[config.mk]
export PLATFORM = ihp-sg13g2
export DESIGN_NAME = wb_queue
export DESIGN_NICKNAME = d
export VERILOG_FILES = /design/src/rtl/wb_queue.sv
export SDC_FILE = /design/constraint.sdc
export NUM_CORES = 1
export LEC_CHECK = 0
export BUFFER_PORTS_ARGS = -buffer_cell sg13g2_buf_2
export CORE_MARGIN = 20
export CORE_UTILIZATION = 30
export CTS_CLUSTER_DIAMETER = 60
export DETAILED_ROUTE_END_ITERATION = 10
export PLACE_DENSITY = 0.46
export SLEW_MARGIN = 20
export SYNTH_ARGS = -nofsm -noshare
export SYNTH_HDL_FRONTEND = slang
export SYNTH_SLANG_ARGS = --single-unit
[constraint.sdc]
create_clock -name clk -period 1.63 [get_ports clk]
set_input_delay 0.0815 -clock clk [delete_from_list [all_inputs] [get_ports clk]]
set_output_delay 0.0815 -clock clk [all_outputs]
set_load 0.01 [all_outputs]
[src/rtl/wb_queue.sv]
// wb_queue
// Write-back queue sitting between the execution stage and the single
// reg_file write port. Completed results are buffered as (register, data)
// pairs in a small FIFO and drained in order, one per cycle, whenever
// drain_en allows. Results still waiting in the queue are forwarded onto
// both read paths, so readers never observe stale register contents.
//
// Ports
//   clk, rst                  clock, synchronous active-high reset
//   in_valid/in_ready         producer handshake for a new result
//   in_reg, in_data           destination register index and result data
//   drain_en                  permits popping the head into the reg_file
//   rf_we, rf_write_reg/data  reg_file write port, driven from the head slot
//   rd_reg1/2                 read indices (also driven to the reg_file)
//   rf_rd_data1/2             raw reg_file read data
//   rd_data1/2                read data after forwarding from the queue
//   count, empty, full        occupancy status
module wb_queue #(
  parameter int WIDTH  = 16,
  parameter int DEPTH  = 8,
  parameter int QDEPTH = 4,
  localparam int AW    = $clog2(DEPTH),
  localparam int QW    = $clog2(QDEPTH)
) (
  input  logic             clk,
  input  logic             rst,
  input  logic             in_valid,
  output logic             in_ready,
  input  logic [AW-1:0]    in_reg,
  input  logic [WIDTH-1:0] in_data,
  input  logic             drain_en,
  output logic             rf_we,
  output logic [AW-1:0]    rf_write_reg,
  output logic [WIDTH-1:0] rf_write_data,
  input  logic [AW-1:0]    rd_reg1,
  input  logic [AW-1:0]    rd_reg2,
  input  logic [WIDTH-1:0] rf_rd_data1,
  input  logic [WIDTH-1:0] rf_rd_data2,
  output logic [WIDTH-1:0] rd_data1,
  output logic [WIDTH-1:0] rd_data2,
  output logic [QW:0]      count,
  output logic             empty,
  output logic             full
);

  logic [AW-1:0]    slot_reg_q  [QDEPTH];
  logic [WIDTH-1:0] slot_data_q [QDEPTH];
  logic [QDEPTH-1:0] slot_vld_q, slot_vld_d;
  logic [QW-1:0]     wr_ptr_q, wr_ptr_d;
  logic [QW-1:0]     rd_ptr_q, rd_ptr_d;
  logic [QW:0]       count_q, count_d;
  logic              push, pop;

  // Occupancy comes from the counter: pointer equality is ambiguous
  // between completely full and completely empty.
  assign empty = (count_q == '0);
  assign full  = (count_q == (QW+1)'(QDEPTH));
  assign count = count_q;

  // in_ready deliberately ignores a same-cycle pop to keep the
  // producer handshake free of a path through drain_en.
  assign in_ready = ~full & ~rst;
  assign push     = in_valid & in_ready;
  assign pop      = ~empty & drain_en & ~rst;

  assign rf_we         = pop;
  assign rf_write_reg  = slot_reg_q[rd_ptr_q];
  assign rf_write_data = slot_data_q[rd_ptr_q];

  always_comb begin
    wr_ptr_d   = wr_ptr_q;
    rd_ptr_d   = rd_ptr_q;
    count_d    = count_q;
    slot_vld_d = slot_vld_q;
    // QDEPTH is a power of two, so pointer overflow wraps naturally.
    if (push) begin
      wr_ptr_d             = wr_ptr_q + QW'(1);
      slot_vld_d[wr_ptr_q] = 1'b1;
    end
    if (pop) begin
      rd_ptr_d = rd_ptr_q + QW'(1);
      // push and pop never target the same slot: a full queue refuses
      // pushes and an empty queue never pops.
      slot_vld_d[rd_ptr_q] = 1'b0;
    end
    case ({push, pop})
      2'b10:   count_d = count_q + (QW+1)'(1);
      2'b01:   count_d = count_q - (QW+1)'(1);
      default: count_d = count_q;
    endcase
  end

  always_ff @(posedge clk) begin
    if (rst) begin
      wr_ptr_q   <= '0;
      rd_ptr_q   <= '0;
      count_q    <= '0;
      slot_vld_q <= '0;
    end else begin
      wr_ptr_q   <= wr_ptr_d;
      rd_ptr_q   <= rd_ptr_d;
      count_q    <= count_d;
      slot_vld_q <= slot_vld_d;
    end
  end

  // Slot payload carries no reset; the valid bits alone say what is live.
  always_ff @(posedge clk) begin
    if (push) begin
      slot_reg_q[wr_ptr_q]  <= in_reg;
      slot_data_q[wr_ptr_q] <= in_data;
    end
  end

  // Forwarding, one instance per read port.
  logic [1:0][AW-1:0]    fwd_reg;
  logic [1:0][WIDTH-1:0] fwd_raw;
  logic [1:0][WIDTH-1:0] fwd_out;

  assign fwd_reg[0] = rd_reg1;
  assign fwd_reg[1] = rd_reg2;
  assign fwd_raw[0] = rf_rd_data1;
  assign fwd_raw[1] = rf_rd_data2;
  assign rd_data1   = fwd_out[0];
  assign rd_data2   = fwd_out[1];

  genvar gi;
  generate
    for (gi = 0; gi < 2; gi++) begin : g_fwd
      logic [WIDTH-1:0] sel_data;
      logic [QW-1:0]    idx;
      // Walk from oldest (wr_ptr - QDEPTH) to youngest (wr_ptr - 1) so a
      // later match overrides an earlier one. The head slot being popped
      // this cycle is still valid here, which covers the write that the
      // reg_file has not yet absorbed.
      always_comb begin
        sel_data = fwd_raw[gi];
        idx      = '0;
        for (int k = QDEPTH; k >= 1; k--) begin
          idx = wr_ptr_q - QW'(k);
          if (slot_vld_q[idx] && (slot_reg_q[idx] == fwd_reg[gi])) begin
            sel_data = slot_data_q[idx];
          end
        end
      end
      assign fwd_out[gi] = sel_data;
    end
  endgenerate

endmodule
After elaboration in Yosys (flattened, before gate mapping)
Memory sizes are Yosys's and may differ from the RTL's. A register that Yosys moved wholly into a read port is not among the register bits.
Cells that the tools add are included.
{"block": "totals", "wordCells": 86, "ram_bits": 76, "output_inout_bits": 58, "register_bits": 11, "memories": 2}
{"memory": "slot_data_q", "depth": 4, "word_bits": 16, "read_ports": 5, "rd_clocked_by_memory_dff": 2, "wr": 1, "line_no": "47", "source": "logic [WIDTH-1:0] slot_data_q [QDEPTH];"}
{"memory": "slot_reg_q", "depth": 4, "word_bits": 3, "read_ports": 5, "rd_clocked_by_memory_dff": 2, "wr": 1, "line_no": "46", "source": "logic [AW-1:0] slot_reg_q [QDEPTH];"}
{"block": "classes", "mux": 33, "n_eq_ne": 11, "n_reduce_logical": 12, "order_cmp": 7, "n_addsub": 7, "n_bitwise": 10}
{"operator": "$mux 16", "count": 8}
{"operator": "$eq 3x3->1", "count": 8}
{"operator": "$mux 2", "count": 8}
{"operator": "$lt 2x3->1 const B", "count": 5}
{"operator": "$logic_and 1x1->1", "count": 10}
{"operator": "$bmux 1 s2", "count": 4}
{"operator": "$mux 1", "count": 8}
{"operator": "$mux 4", "count": 2}
{"operator": "$pmux 3 s2", "count": 1}
{"operator": "$add 2x1->2 const B", "count": 2}
{"operator": "$and 1x1->1", "count": 4}
{"operator": "$and 4x4->4", "count": 1}
{"operator": "$demux 1 s2", "count": 2}
{"operator": "$ge 2x1->1 const B", "count": 2}
{"operator": "$not 4->4", "count": 1}
{"operator": "$or 4x4->4", "count": 1}
{"operator": "$sub 2x2->2 const B", "count": 2}
{"operator": "$add 3x1->3 const B", "count": 1}
{"operator": "$eq 3x3->1 const B", "count": 1}
{"operator": "$logic_not 3->1", "count": 1}
{"operator": "$not 1->1", "count": 3}
{"operator": "$sub 3x1->3 const B", "count": 1}
{"operator": "$eq 2x1->1 const B", "count": 1}
{"operator": "$eq 2x2->1 const B", "count": 1}
{"operator": "2 further kinds", "count": 2}

Depth between registers and ports, before layout
Gate-level depths: netlist (run 1).
{"block": "depth", "depth_word": 8, "ltp_mapped": 11, "mapped_depth_nobuf": 6}

Worst setup path before layout (run 1)
No wires, ideal clock.
{"block": "synth_timing", "path_kind": "register to output", "from": "register with a tool-made name", "to": "output rd_data1[14]", "t_arrival_ns": 1.389, "stages_incl_launch_ff": 11, "required_ns": 1.548, "setup_slack_ns": 0.160, "path_cell_list": "dfrbpq_1 buf_8 buf_8 mux4_1 xnor2_1 and4_1 buf_8 buf_16 mux2_1 a221oi_1 o21ai_1"}
{"element": "end: declaration", "line_no": "39", "source": "output logic [WIDTH-1:0] rd_data1,"}

Worst setup path in the final report (run 1)
{"block": "layout_timing", "from": "register wr_ptr_q[1]", "to": "output rd_data1[6]"}
{"block": "layout_between", "elab_chain_cells": 7, "elab_cells_between_ends": 24, "cone_classes": "add/sub (3); eq/ne (3); mux (12); reduce/logical (4); memory (2)"}
{"element": "start: declaration", "line_no": "49", "source": "logic [QW-1:0] wr_ptr_q, wr_ptr_d;"}
{"element": "start signal: assignment", "line_no": "100", "source": "wr_ptr_q <= wr_ptr_d;"}
{"element": "$sub 2x2->2 / $bmux 1 s2 (equally long branches)", "line_no": "140, 141"}
{"element": "$mem_v2 4x3, or another cell as far along"}
{"element": "$eq 3x3->1, or another cell as far along", "line_no": "141", "source": "if (slot_vld_q[idx] && (slot_reg_q[idx] == fwd_reg[gi])) begin"}
{"element": "$logic_and 1x1->1 / $mux 16 (equally long branches)", "line_no": "141"}
{"element": "$mux 16 (2 in series)", "line_no": "141"}
{"element": "$mux 16 (*)", "line_no": "141"}
Mark *: on every way between the ends. The rest lies on a longest branch, timed or not. The select of a mux whose other input is x is not followed.

==> flow_metrics.env, run 1 <==
export IMPL_outcome="finished, violations left"
export IMPL_violations="max-fanout violations, negative setup slack"
export IMPL_grt_pass1_wl_mm=57.3
export IMPL_synth_area_leaders="dfrbpq_1, mux4_1, mux2_1"
export IMPL_synth_comb_area_leader="multiplexers"
export IMPL_dr_total_vias=7170
export IMPL_cts_max_path_buffers=2
export IMPL_start_kind="register"
export IMPL_finalMaxSlewViolations=0
export IMPL_synth_cell_types=33
export IMPL_core_mm2=0.0504
export IMPL_grt_usage=0.0703
export IMPL_grt_setup_unrepaired="true"
export IMPL_ant_nets=0
export IMPL_leakagePower_nw=2070
export IMPL_dieArea_mm2=0.0710
export IMPL_cap_violations=0
export IMPL_antenna_found_initial=0
export IMPL_crit_type="reg2out"
export IMPL_synth_ff_type="dfrbpq_1"
export IMPL_post_dp_cell_area_mm2=0.0176
export IMPL_drt_wirelength_per_cell_um=33.0
export IMPL_synth_top_area_cell="dfrbpq_1"
export IMPL_taps=0
export IMPL_fin_ws_ns=-0.325
export IMPL_place_gp_congestion=0.521
export IMPL_seq_area_frac_synth=0.290
export IMPL_muxShareOfSynthArea=0.354
export IMPL_worst_pin_slew_ns=0.315
export IMPL_numCtsBuffers=17
export IMPL_syn_to_final_growth_pct=24.3
export IMPL_crit_path_max_fanout=8
export IMPL_max_freq_mhz=512
export IMPL_fp_dieH_um=266
export IMPL_cts_htree_levels=4
export IMPL_cts_tree="built"
export IMPL_nets=1218
export IMPL_netlist_area_leader_share=0.290
export IMPL_io_buffers=118
export IMPL_slew_headroom=0.875
export IMPL_path_clk_slew_ns=0.03
export IMPL_finalHoldViolations=0
export IMPL_synth_seq_cells=91
export IMPL_drc_errors=0
export IMPL_synth_compound_area_frac=0.0918
export IMPL_std_cell_rows=59
export IMPL_grt_start_max_net_pins=17
export IMPL_fp_dieW_um=266
export IMPL_hp_class="in2reg"
export IMPL_drive_gt1_frac=0.213
export IMPL_synth_xor_area_frac=0.0264
export IMPL_setup_viol=32
export IMPL_design_area_mm2=0.0191
export IMPL_arrival_ns=1.87
export IMPL_grt_pass1_vias=7928
export IMPL_routed_wl_mm=38.3
export IMPL_clkSinkCount=91
export IMPL_syn_area_mm2=0.0154
export IMPL_fin_crit_sh=1.20
export IMPL_drtIter0Drc=275
export IMPL_cp_end_kind="output port"
export IMPL_n_antenna_cell=0
export IMPL_ys_warn_count=1
export IMPL_period_needed_ns=1.95
export IMPL_cts_root_buf="buf_8"
export IMPL_clock_skew_ns=0.00346
export IMPL_start_util=0.305
export IMPL_ios=119
export IMPL_clk_latency_ns=0.30
export IMPL_first_pass_iters=4
export IMPL_power_density_mw_per_mm2=433
export IMPL_worstPathRequired_ns=1.55
export IMPL_dp_hpwl_mm=32.0
export IMPL_synth_simple_area_share=0.132
export IMPL_via_per_inst=6.18
export IMPL_vdd_drop_max_uv=9600
export IMPL_avgSynthCellArea_um2=18.3
export IMPL_setup_tns_ns=-9.02
export IMPL_total_power_mw=8.28
export IMPL_grt_overflow=0
export IMPL_fanout_violations=1
export IMPL_synthCells=840
final timing paths:
path	start	to	slack [ns]	depth (start not counted)
worst min-delay path	drain_en	count[2]	0.05	4
worst min register to register	rd_ptr_q[1]	slot_vld_q[2]	0.30	1
worst max-delay path	wr_ptr_q[1]	rd_data1[6]	-0.32	12
worst max register to register	count[0]	slot_data_q[0][13]	0.20	7
cell usage in the layout, fill, tap and decap left out, types with 5 or more instances in the layout:
cell,instances
buf_2,153
nor4_1,11
nor2b_1,11
nand3_1,31
dlygate4sd3_1,19
a21o_1,23
a21oi_1,44
mux4_1,75
mux2_1,143
buf_1,102
xnor2_1,27
inv_1,45
and2_1,19
buf_8,39
nor2_1,17
nor2b_2,9
dfrbpq_1,88
buf_4,12
nor4_2,5
nand2b_1,35
tiehi,91
a221oi_1,31
buf_16,19
o21ai_1,24
nand2_1,44
or3_1,15
layer usage:
metal,wire length (um),up-vias,track usage
Metal4,301,0,0
Metal2,18600,3341,0.155
Metal3,19300,68,0.129
Metal1,-,3761,-
Metal5,0,-,0
worst max-delay path, cell delays in order (launching register included):
cell,delay (ns)
dfrbpq_2,0.21
buf_8,0.10
buf_8,0.07
mux2_1,0.15
xnor2_1,0.09
buf_1,0.09
nand3_1,0.11
buf_8,0.11
a21o_2,0.15
buf_8,0.09
a221oi_1,0.14
or3_1,0.15
buf_2,0.10
through the flow:
step | std cells | setup WS, ns | util | hold WS (ns)
6_report | 1160 | -0.325 | 0.379 | 0.0506
5_1_grt | 1160 | -0.467 | 0.379 | 0.0503
4_1_cts | 1155 | -0.350 | 0.375 | 0.0206
3_5_place_dp | 1102 | -0.227 | 0.349 | 0.288
3_3_place_gp | 1100 | -0.113 | 0.348 | 0.291
2_1_floorplan | 930 | 0.160 | - | 0.213
report_power, final:
part / switching, mW / total, mW / internal (mW)
logic: 0.921 / 2.15 / 1.22
clock network: 0.716 / 2.19 / 1.48
registers: 0.407 / 3.94 / 3.53
total: 2.04 / 8.28 / 6.23
logic make-up after synthesis:
kind of cell              Yosys count
muxes                             218
and+or+nand+nor                   217
buffers and inverters             159
AOI/OAI and AO/OA                 126
DFF                                91
xor gates and xnor gates           28
other                               1
synth_stat cells (3+ instances only):
library cell,number
nor2b_1,11
xnor2_1,27
buf_8,16
nand3_1,31
dfrbpq_1,91
nor2_1,17
buf_2,47
mux2_1,143
o21ai_1,24
nor3_1,4
inv_1,40
mux4_1,75
a221oi_1,31
nand2b_1,36
nand2_1,44
a21oi_1,44
nor4_1,16
buf_4,11
and4_1,6
a21o_1,24
buf_16,3
nand4_1,4
nor2b_2,9
or3_1,15
buf_1,42
and2_1,20
area by class of cell:
| class | count | area [um2] |
|---|---|---|
| clock buffer | 17 | 749 |
| clock inverter | 5 | 27.2 |
| fill | 3219 | 31300 |
| inverter | 40 | 218 |
| multi-input combinational | 589 | 9360 |
| sequential | 91 | 4460 |
| tie | 91 | 660 |
| timing repair buffer | 327 | 3650 |
state kept, by name, indices dropped and copies added (netlist names), named ones only:
signal / count
slot_vld_q: 4
slot_data_q: 64
rd_ptr_q: 2
slot_reg_q: 12
wr_ptr_q: 2
count: 3
timing repair:
item	in CTS	in global routing
endpoints found under the setup margin	32	32
hold endpoints to repair	72	0
gates resized for setup	30	18
gates cloned	0	0
setup buffers	12	5
hold buffers	19	0
pin swaps	14	25
(Power assumes the default switching activity.)
==> inputs of run 2 (changes only) <==
--- a/config.mk
+++ b/config.mk
@@ -6,10 +6,12 @@
 export NUM_CORES = 1
 export LEC_CHECK = 0
 export BUFFER_PORTS_ARGS = -buffer_cell sg13g2_buf_2
+export CORE_ASPECT_RATIO = 0.7
 export CORE_MARGIN = 20
 export CORE_UTILIZATION = 30
 export CTS_CLUSTER_DIAMETER = 60
 export DETAILED_ROUTE_END_ITERATION = 10
+export MAX_ROUTING_LAYER = Metal4
 export PLACE_DENSITY = 0.46
 export SLEW_MARGIN = 20
 export SYNTH_ARGS = -nofsm -noshare
==> run 2 against run 1 <==
  * The flow still finishes with violations (max-fanout violations, negative setup slack)
  * Total power is 0.91% higher
  * Non-clock buffer count rose by 13
  * Flip-flop and latch count stayed put
  * Worst setup slack improved by 0.051 ns
  * Via count shrank 0.33%
  * Sequential share of layout area is 0.11 points lower
  * Global-route usage up 3.0 points
  * Final area is 0.68% higher
  * Count of clock-buffer cells in the layout unchanged
  * Clock skew is 0.0040 ns higher
  * Register-to-register slack improved by 0.02 ns
  * Final cell count rose by 1.1%
==> flow_metrics.env, run 2 (synthesis gave the netlist of run 1 again) <==
export IMPL_fin_ws_ns=-0.273
export IMPL_stdcell_count=1173
export IMPL_layout_commonest_cell="buf_2"
export IMPL_period_needed_ns=1.90
export IMPL_clk_latency_ns=0.30
export IMPL_fp_dieW_um=311
export IMPL_clkSinkCount=91
export IMPL_std_cell_rows=49
export IMPL_power_density_mw_per_mm2=434
export IMPL_drt_wirelength_per_cell_um=33.8
export IMPL_path_clk_slew_ns=0.03
export IMPL_taps=0
export IMPL_crit_path_max_fanout=7
export IMPL_cts_htree_levels=4
export IMPL_dieArea_mm2=0.0713
export IMPL_grt_use_metal4=0
export IMPL_fanout_violations=1
export IMPL_hp_class="in2reg"
export IMPL_finalMaxSlewViolations=0
export IMPL_start_kind="register"
export IMPL_post_place_cells=1108
export IMPL_setup_viol=32
export IMPL_crit_type="reg2out"
export IMPL_finalHoldViolations=0
export IMPL_cp_end_kind="output port"
export IMPL_n_antenna_cell=0
export IMPL_cts_tree="built"
export IMPL_syn_to_final_growth_pct=25.2
export IMPL_fin_crit_sh=1.17
export IMPL_nets=1231
export IMPL_first_pass_iters=4
export IMPL_grt_use_metal2=0.145
export IMPL_utilization=0.385
export IMPL_ios=119
export IMPL_drive_gt1_frac=0.212
export IMPL_outcome="finished, violations left"
export IMPL_cts_max_path_buffers=2
export IMPL_regMostFlops="slot_data_q"
export IMPL_top_regs="slot_data_q (64), slot_reg_q (12), slot_vld_q (4)"
export IMPL_vdd_drop_max_uv=12800
export IMPL_grt_pass1_vias=8050
export IMPL_drc_errors=0
export IMPL_max_freq_mhz=525
export IMPL_grt_pass1_wl_mm=58.4
export IMPL_ant_nets=0
export IMPL_dr_total_vias=7146
export IMPL_via_per_inst=6.09
export IMPL_cts_root_buf="buf_8"
export IMPL_numCtsBuffers=17
export IMPL_worst_pin_slew_ns=0.379
export IMPL_slew_headroom=0.849
export IMPL_start_util=0.307
export IMPL_largest_reg_flops=64
export IMPL_setup_tns_ns=-7.56
export IMPL_fill_cells=3149
export IMPL_use_metal3=0.144
export IMPL_grt_usage=0.101
export IMPL_worstPathRequired_ns=1.55
export IMPL_leakagePower_nw=2050
export IMPL_arrival_ns=1.82
export IMPL_place_gp_congestion=0.653
export IMPL_grt_busiest_layer="Metal2"
export IMPL_grt_setup_unrepaired="true"
export IMPL_fp_dieH_um=229
export IMPL_grt_start_max_net_pins=17
export IMPL_clock_skew_ns=0.00743
export IMPL_dp_hpwl_mm=33.1
export IMPL_violations="max-fanout violations, negative setup slack"
export IMPL_grt_overflow=0
export IMPL_core_mm2=0.0501
export IMPL_routed_wl_mm=39.6
export IMPL_layout_common_cells="buf_2, mux2_1, buf_1, tiehi, dfrbpq_1"
export IMPL_drtIter0Drc=272
export IMPL_cap_violations=0
export IMPL_io_buffers=118
export IMPL_antenna_found_initial=0
[run 2: routing by layer]
metal	vias to the layer above	wire length [um]
Metal1	3788	-
Metal2	3325	17800
Metal3	33	21800
Metal4	0	94
Metal5	-	0
[run 2: power breakdown]
group,switching (mW),internal [mW]
logic,0.926,1.25
clock network,0.710,1.48
registers,0.453,3.54
total,2.09,6.26
[run 2: repair_timing]
item                                    in CTS  in global routing
endpoints found under the hold margin       67                  0
endpoints found under the setup margin      32                 32
pin swaps                                   30                 22
setup buffers                               20                  6
hold buffers                                20                  0
gates resized for setup                     37                 17
[run 2: path summary, 6_finish.rpt]
path / startpoint / to / slack, ns / depth (start not counted)
worst max-delay path: wr_ptr_q[1] / rd_data2[8] / -0.27 / 11
worst min-delay path: drain_en / count[2] / 0.05 / 4
worst max register to register: count[0] / slot_data_q[2][9] / 0.22 / 7
worst min register to register: rd_ptr_q[1] / slot_vld_q[3] / 0.31 / 1
[run 2: critical path, cell delays in order (launching register included)]
cell	delay [ns]
dfrbpq_1	0.18
buf_8	0.10
buf_16	0.08
mux4_1	0.22
xnor2_1	0.15
and4_2	0.26
buf_8	0.11
buf_8	0.07
a21o_1	0.07
a221oi_1	0.04
a21o_1	0.14
buf_2	0.09
[run 2: stage by stage]
step / hold WS (ns) / instance area (um2) / setup slack (ns) / power (mW)
3_5_place_dp: 0.283 / 17600 / -0.0481 / 6.11
2_1_floorplan: 0.213 / 16000 / 0.160 / 5.31
3_3_place_gp: 0.280 / 17600 / -0.0213 / 6.12
6_report: 0.0547 / 19300 / -0.273 / 8.36
4_1_cts: 0.0270 / 19100 / -0.305 / 8.40
5_1_grt: 0.0517 / 19300 / -0.389 / 8.75
[run 2: cell type report]
type | instances | area, um2 | share of cell area
Clock inverter | 5 | 27.2 | 0.00141
Inverter | 40 | 218 | 0.0113
Sequential cell | 91 | 4470 | 0.232
Clock buffer | 17 | 749 | 0.0389
Timing Repair Buffer | 340 | 3750 | 0.195
Multi-Input combinational cell | 589 | 9380 | 0.487
Tie cell | 91 | 660 | 0.0343
==> inputs of run 3 (changes only) <==
--- a/config.mk
+++ b/config.mk
@@ -12,7 +12,6 @@
 export CTS_CLUSTER_DIAMETER = 60
 export DETAILED_ROUTE_END_ITERATION = 10
 export MAX_ROUTING_LAYER = Metal4
-export PLACE_DENSITY = 0.46
 export SLEW_MARGIN = 20
 export SYNTH_ARGS = -nofsm -noshare
 export SYNTH_HDL_FRONTEND = slang
==> constraint.sdc (replaced) <==
create_clock -name clk -period 1.63 [get_ports clk]
set_input_delay 0.163 -clock clk [delete_from_list [all_inputs] [get_ports clk]]
set_output_delay 0.163 -clock clk [all_outputs]
set_load 0.01 [all_outputs]
==> run 3 against run 2 <==
  * The run still ends with max-fanout violations, negative setup slack unresolved
  * Total power barely moved
  * Maximum frequency fell by 5.9%
  * Register-to-register slack barely moved
  * Sequential power fell by 1%
==> flow_metrics.env, run 3 (synthesis gave the netlist of run 1 again) <==
export IMPL_finalMaxSlewViolations=0
export IMPL_period_needed_ns=2.02
export IMPL_cts_htree_levels=4
export IMPL_ant_nets=0
export IMPL_io_buffers=118
export IMPL_dp_hpwl_mm=32.6
export IMPL_first_pass_iters=4
export IMPL_grt_usage=0.0988
export IMPL_cts_root_buf="buf_8"
export IMPL_clkSinkCount=91
export IMPL_crit_type="reg2out"
export IMPL_path_clk_slew_ns=0.03
export IMPL_fin_ws_ns=-0.392
export IMPL_wl_metal4_um=998
export IMPL_grt_setup_unrepaired="true"
export IMPL_clock_skew_ns=0.00584
export IMPL_place_gp_congestion=0.645
export IMPL_layout_common_cells="buf_2, mux2_1, buf_1, tiehi, dfrbpq_1"
export IMPL_taps=0
export IMPL_wl_metal3_mm=19.5
export IMPL_dieArea_mm2=0.0713
export IMPL_violations="max-fanout violations, negative setup slack"
export IMPL_power_density_mw_per_mm2=432
export IMPL_antenna_found_initial=0
export IMPL_via_per_inst=6.22
export IMPL_crit_path_max_fanout=7
export IMPL_slew_headroom=0.862
export IMPL_fanout_violations=1
export IMPL_setup_tns_ns=-11.30
export IMPL_cp_end_kind="output port"
export IMPL_nets=1236
export IMPL_drtIter0Drc=421
export IMPL_max_freq_mhz=495
export IMPL_regMostFlops="slot_data_q"
export IMPL_top_regs="slot_data_q (64), slot_reg_q (12), slot_vld_q (4)"
export IMPL_utilization=0.386
export IMPL_fin_crit_sh=1.24
export IMPL_worstPathRequired_ns=1.47
export IMPL_cts_max_path_buffers=2
export IMPL_metal2Wirelength_mm=18.5
export IMPL_grt_pass1_wl_mm=58.0
export IMPL_fill_cells=3094
export IMPL_grt_start_max_net_pins=17
export IMPL_dr_total_vias=7325
export IMPL_vdd_drop_max_uv=5380
export IMPL_fp_dieH_um=229
export IMPL_layout_commonest_cell="buf_2"
export IMPL_clk_latency_ns=0.30
export IMPL_fp_dieW_um=311
export IMPL_hold_buffers=0
export IMPL_worst_hold_slack_ns=0.0789
export IMPL_arrival_ns=1.86
export IMPL_leakagePower_nw=2060
export IMPL_finalHoldViolations=0
export IMPL_n_antenna_cell=0
export IMPL_hp_class="in2reg"
export IMPL_grt_overflow=0
export IMPL_ios=119
export IMPL_syn_to_final_growth_pct=25.6
export IMPL_numCtsBuffers=17
export IMPL_cap_violations=0
export IMPL_worst_pin_slew_ns=0.345
export IMPL_grt_pass1_vias=7912
export IMPL_drt_wirelength_per_cell_um=33.1
export IMPL_core_mm2=0.0501
export IMPL_routed_wl_mm=39.0
export IMPL_start_kind="register"
export IMPL_drc_errors=0
export IMPL_largest_reg_flops=64
export IMPL_cts_tree="built"
export IMPL_total_power_mw=8.35
export IMPL_std_cell_rows=49
export IMPL_setup_viol=32
export IMPL_drive_gt1_frac=0.230
export IMPL_outcome="finished, violations left"
export IMPL_start_util=0.307
run 3: per-stage QoR:
| stage | worst slack (ns) | std cells | instance area, um2 |
|---|---|---|---|
| 6_report | -0.392 | 1178 | 19300 |
| 3_3_place_gp | -0.154 | 1135 | 17900 |
| 2_1_floorplan | 0.0781 | 930 | 16000 |
| 3_5_place_dp | -0.154 | 1135 | 17900 |
| 4_1_cts | -0.440 | 1172 | 19200 |
| 5_1_grt | -0.510 | 1178 | 19300 |
run 3: area by class of cell:
class | count | area [um2] | share of cell area
Clock buffer | 17 | 749 | 0.0388
Clock inverter | 5 | 27.2 | 0.00141
Inverter | 40 | 218 | 0.0113
Multi-Input combinational cell | 589 | 9470 | 0.490
Sequential cell | 91 | 4460 | 0.231
Tie cell | 91 | 660 | 0.0342
Timing Repair Buffer | 345 | 3730 | 0.193
run 3: per-layer routing:
layer / share of wire / vias to the layer above / track usage
Metal1: - / 3799 / -
Metal2: 0.47 / 3389 / 0.156
Metal3: 0.50 / 137 / 0.129
Metal4: 0.026 / 0 / 0.00190
Metal5: 0 / - / -
run 3: path summary, 6_finish.rpt:
path / endpoint / slack (ns) / from / cells after the start
worst max-delay path: rd_data2[3] / -0.39 / wr_ptr_q[1] / 9
worst min-delay path: slot_data_q[3][0] / 0.08 / in_data[0] / 2
worst max register to register: slot_data_q[0][9] / 0.23 / count[0] / 7
worst min register to register: slot_vld_q[3] / 0.30 / rd_ptr_q[1] / 1
run 3: worst max-delay path, stage by stage, from the launching register on:
cell      delay, ns
dfrbpq_2       0.25
buf_8          0.11
mux4_1         0.28
xnor2_1        0.12
and4_1         0.23
buf_2          0.15
nand2_1        0.08
and2_1         0.08
a22oi_1        0.13
buf_2          0.13
run 3: report_power, final:
| part | internal (mW) | total [mW] | switching [mW] |
|---|---|---|---|
| Sequential | 3.53 | 3.95 | 0.418 |
| Combinational | 1.26 | 2.24 | 0.981 |
| Clock | 1.48 | 2.16 | 0.683 |
| Total | 6.27 | 8.35 | 2.08 |
run 3: repair_timing:
action | in CTS | in global routing
setup buffers | 15 | 6
cloned | 0 | 0
pin swaps | 24 | 19
setup endpoints to repair | 32 | 32
gates resized for setup | 52 | 14
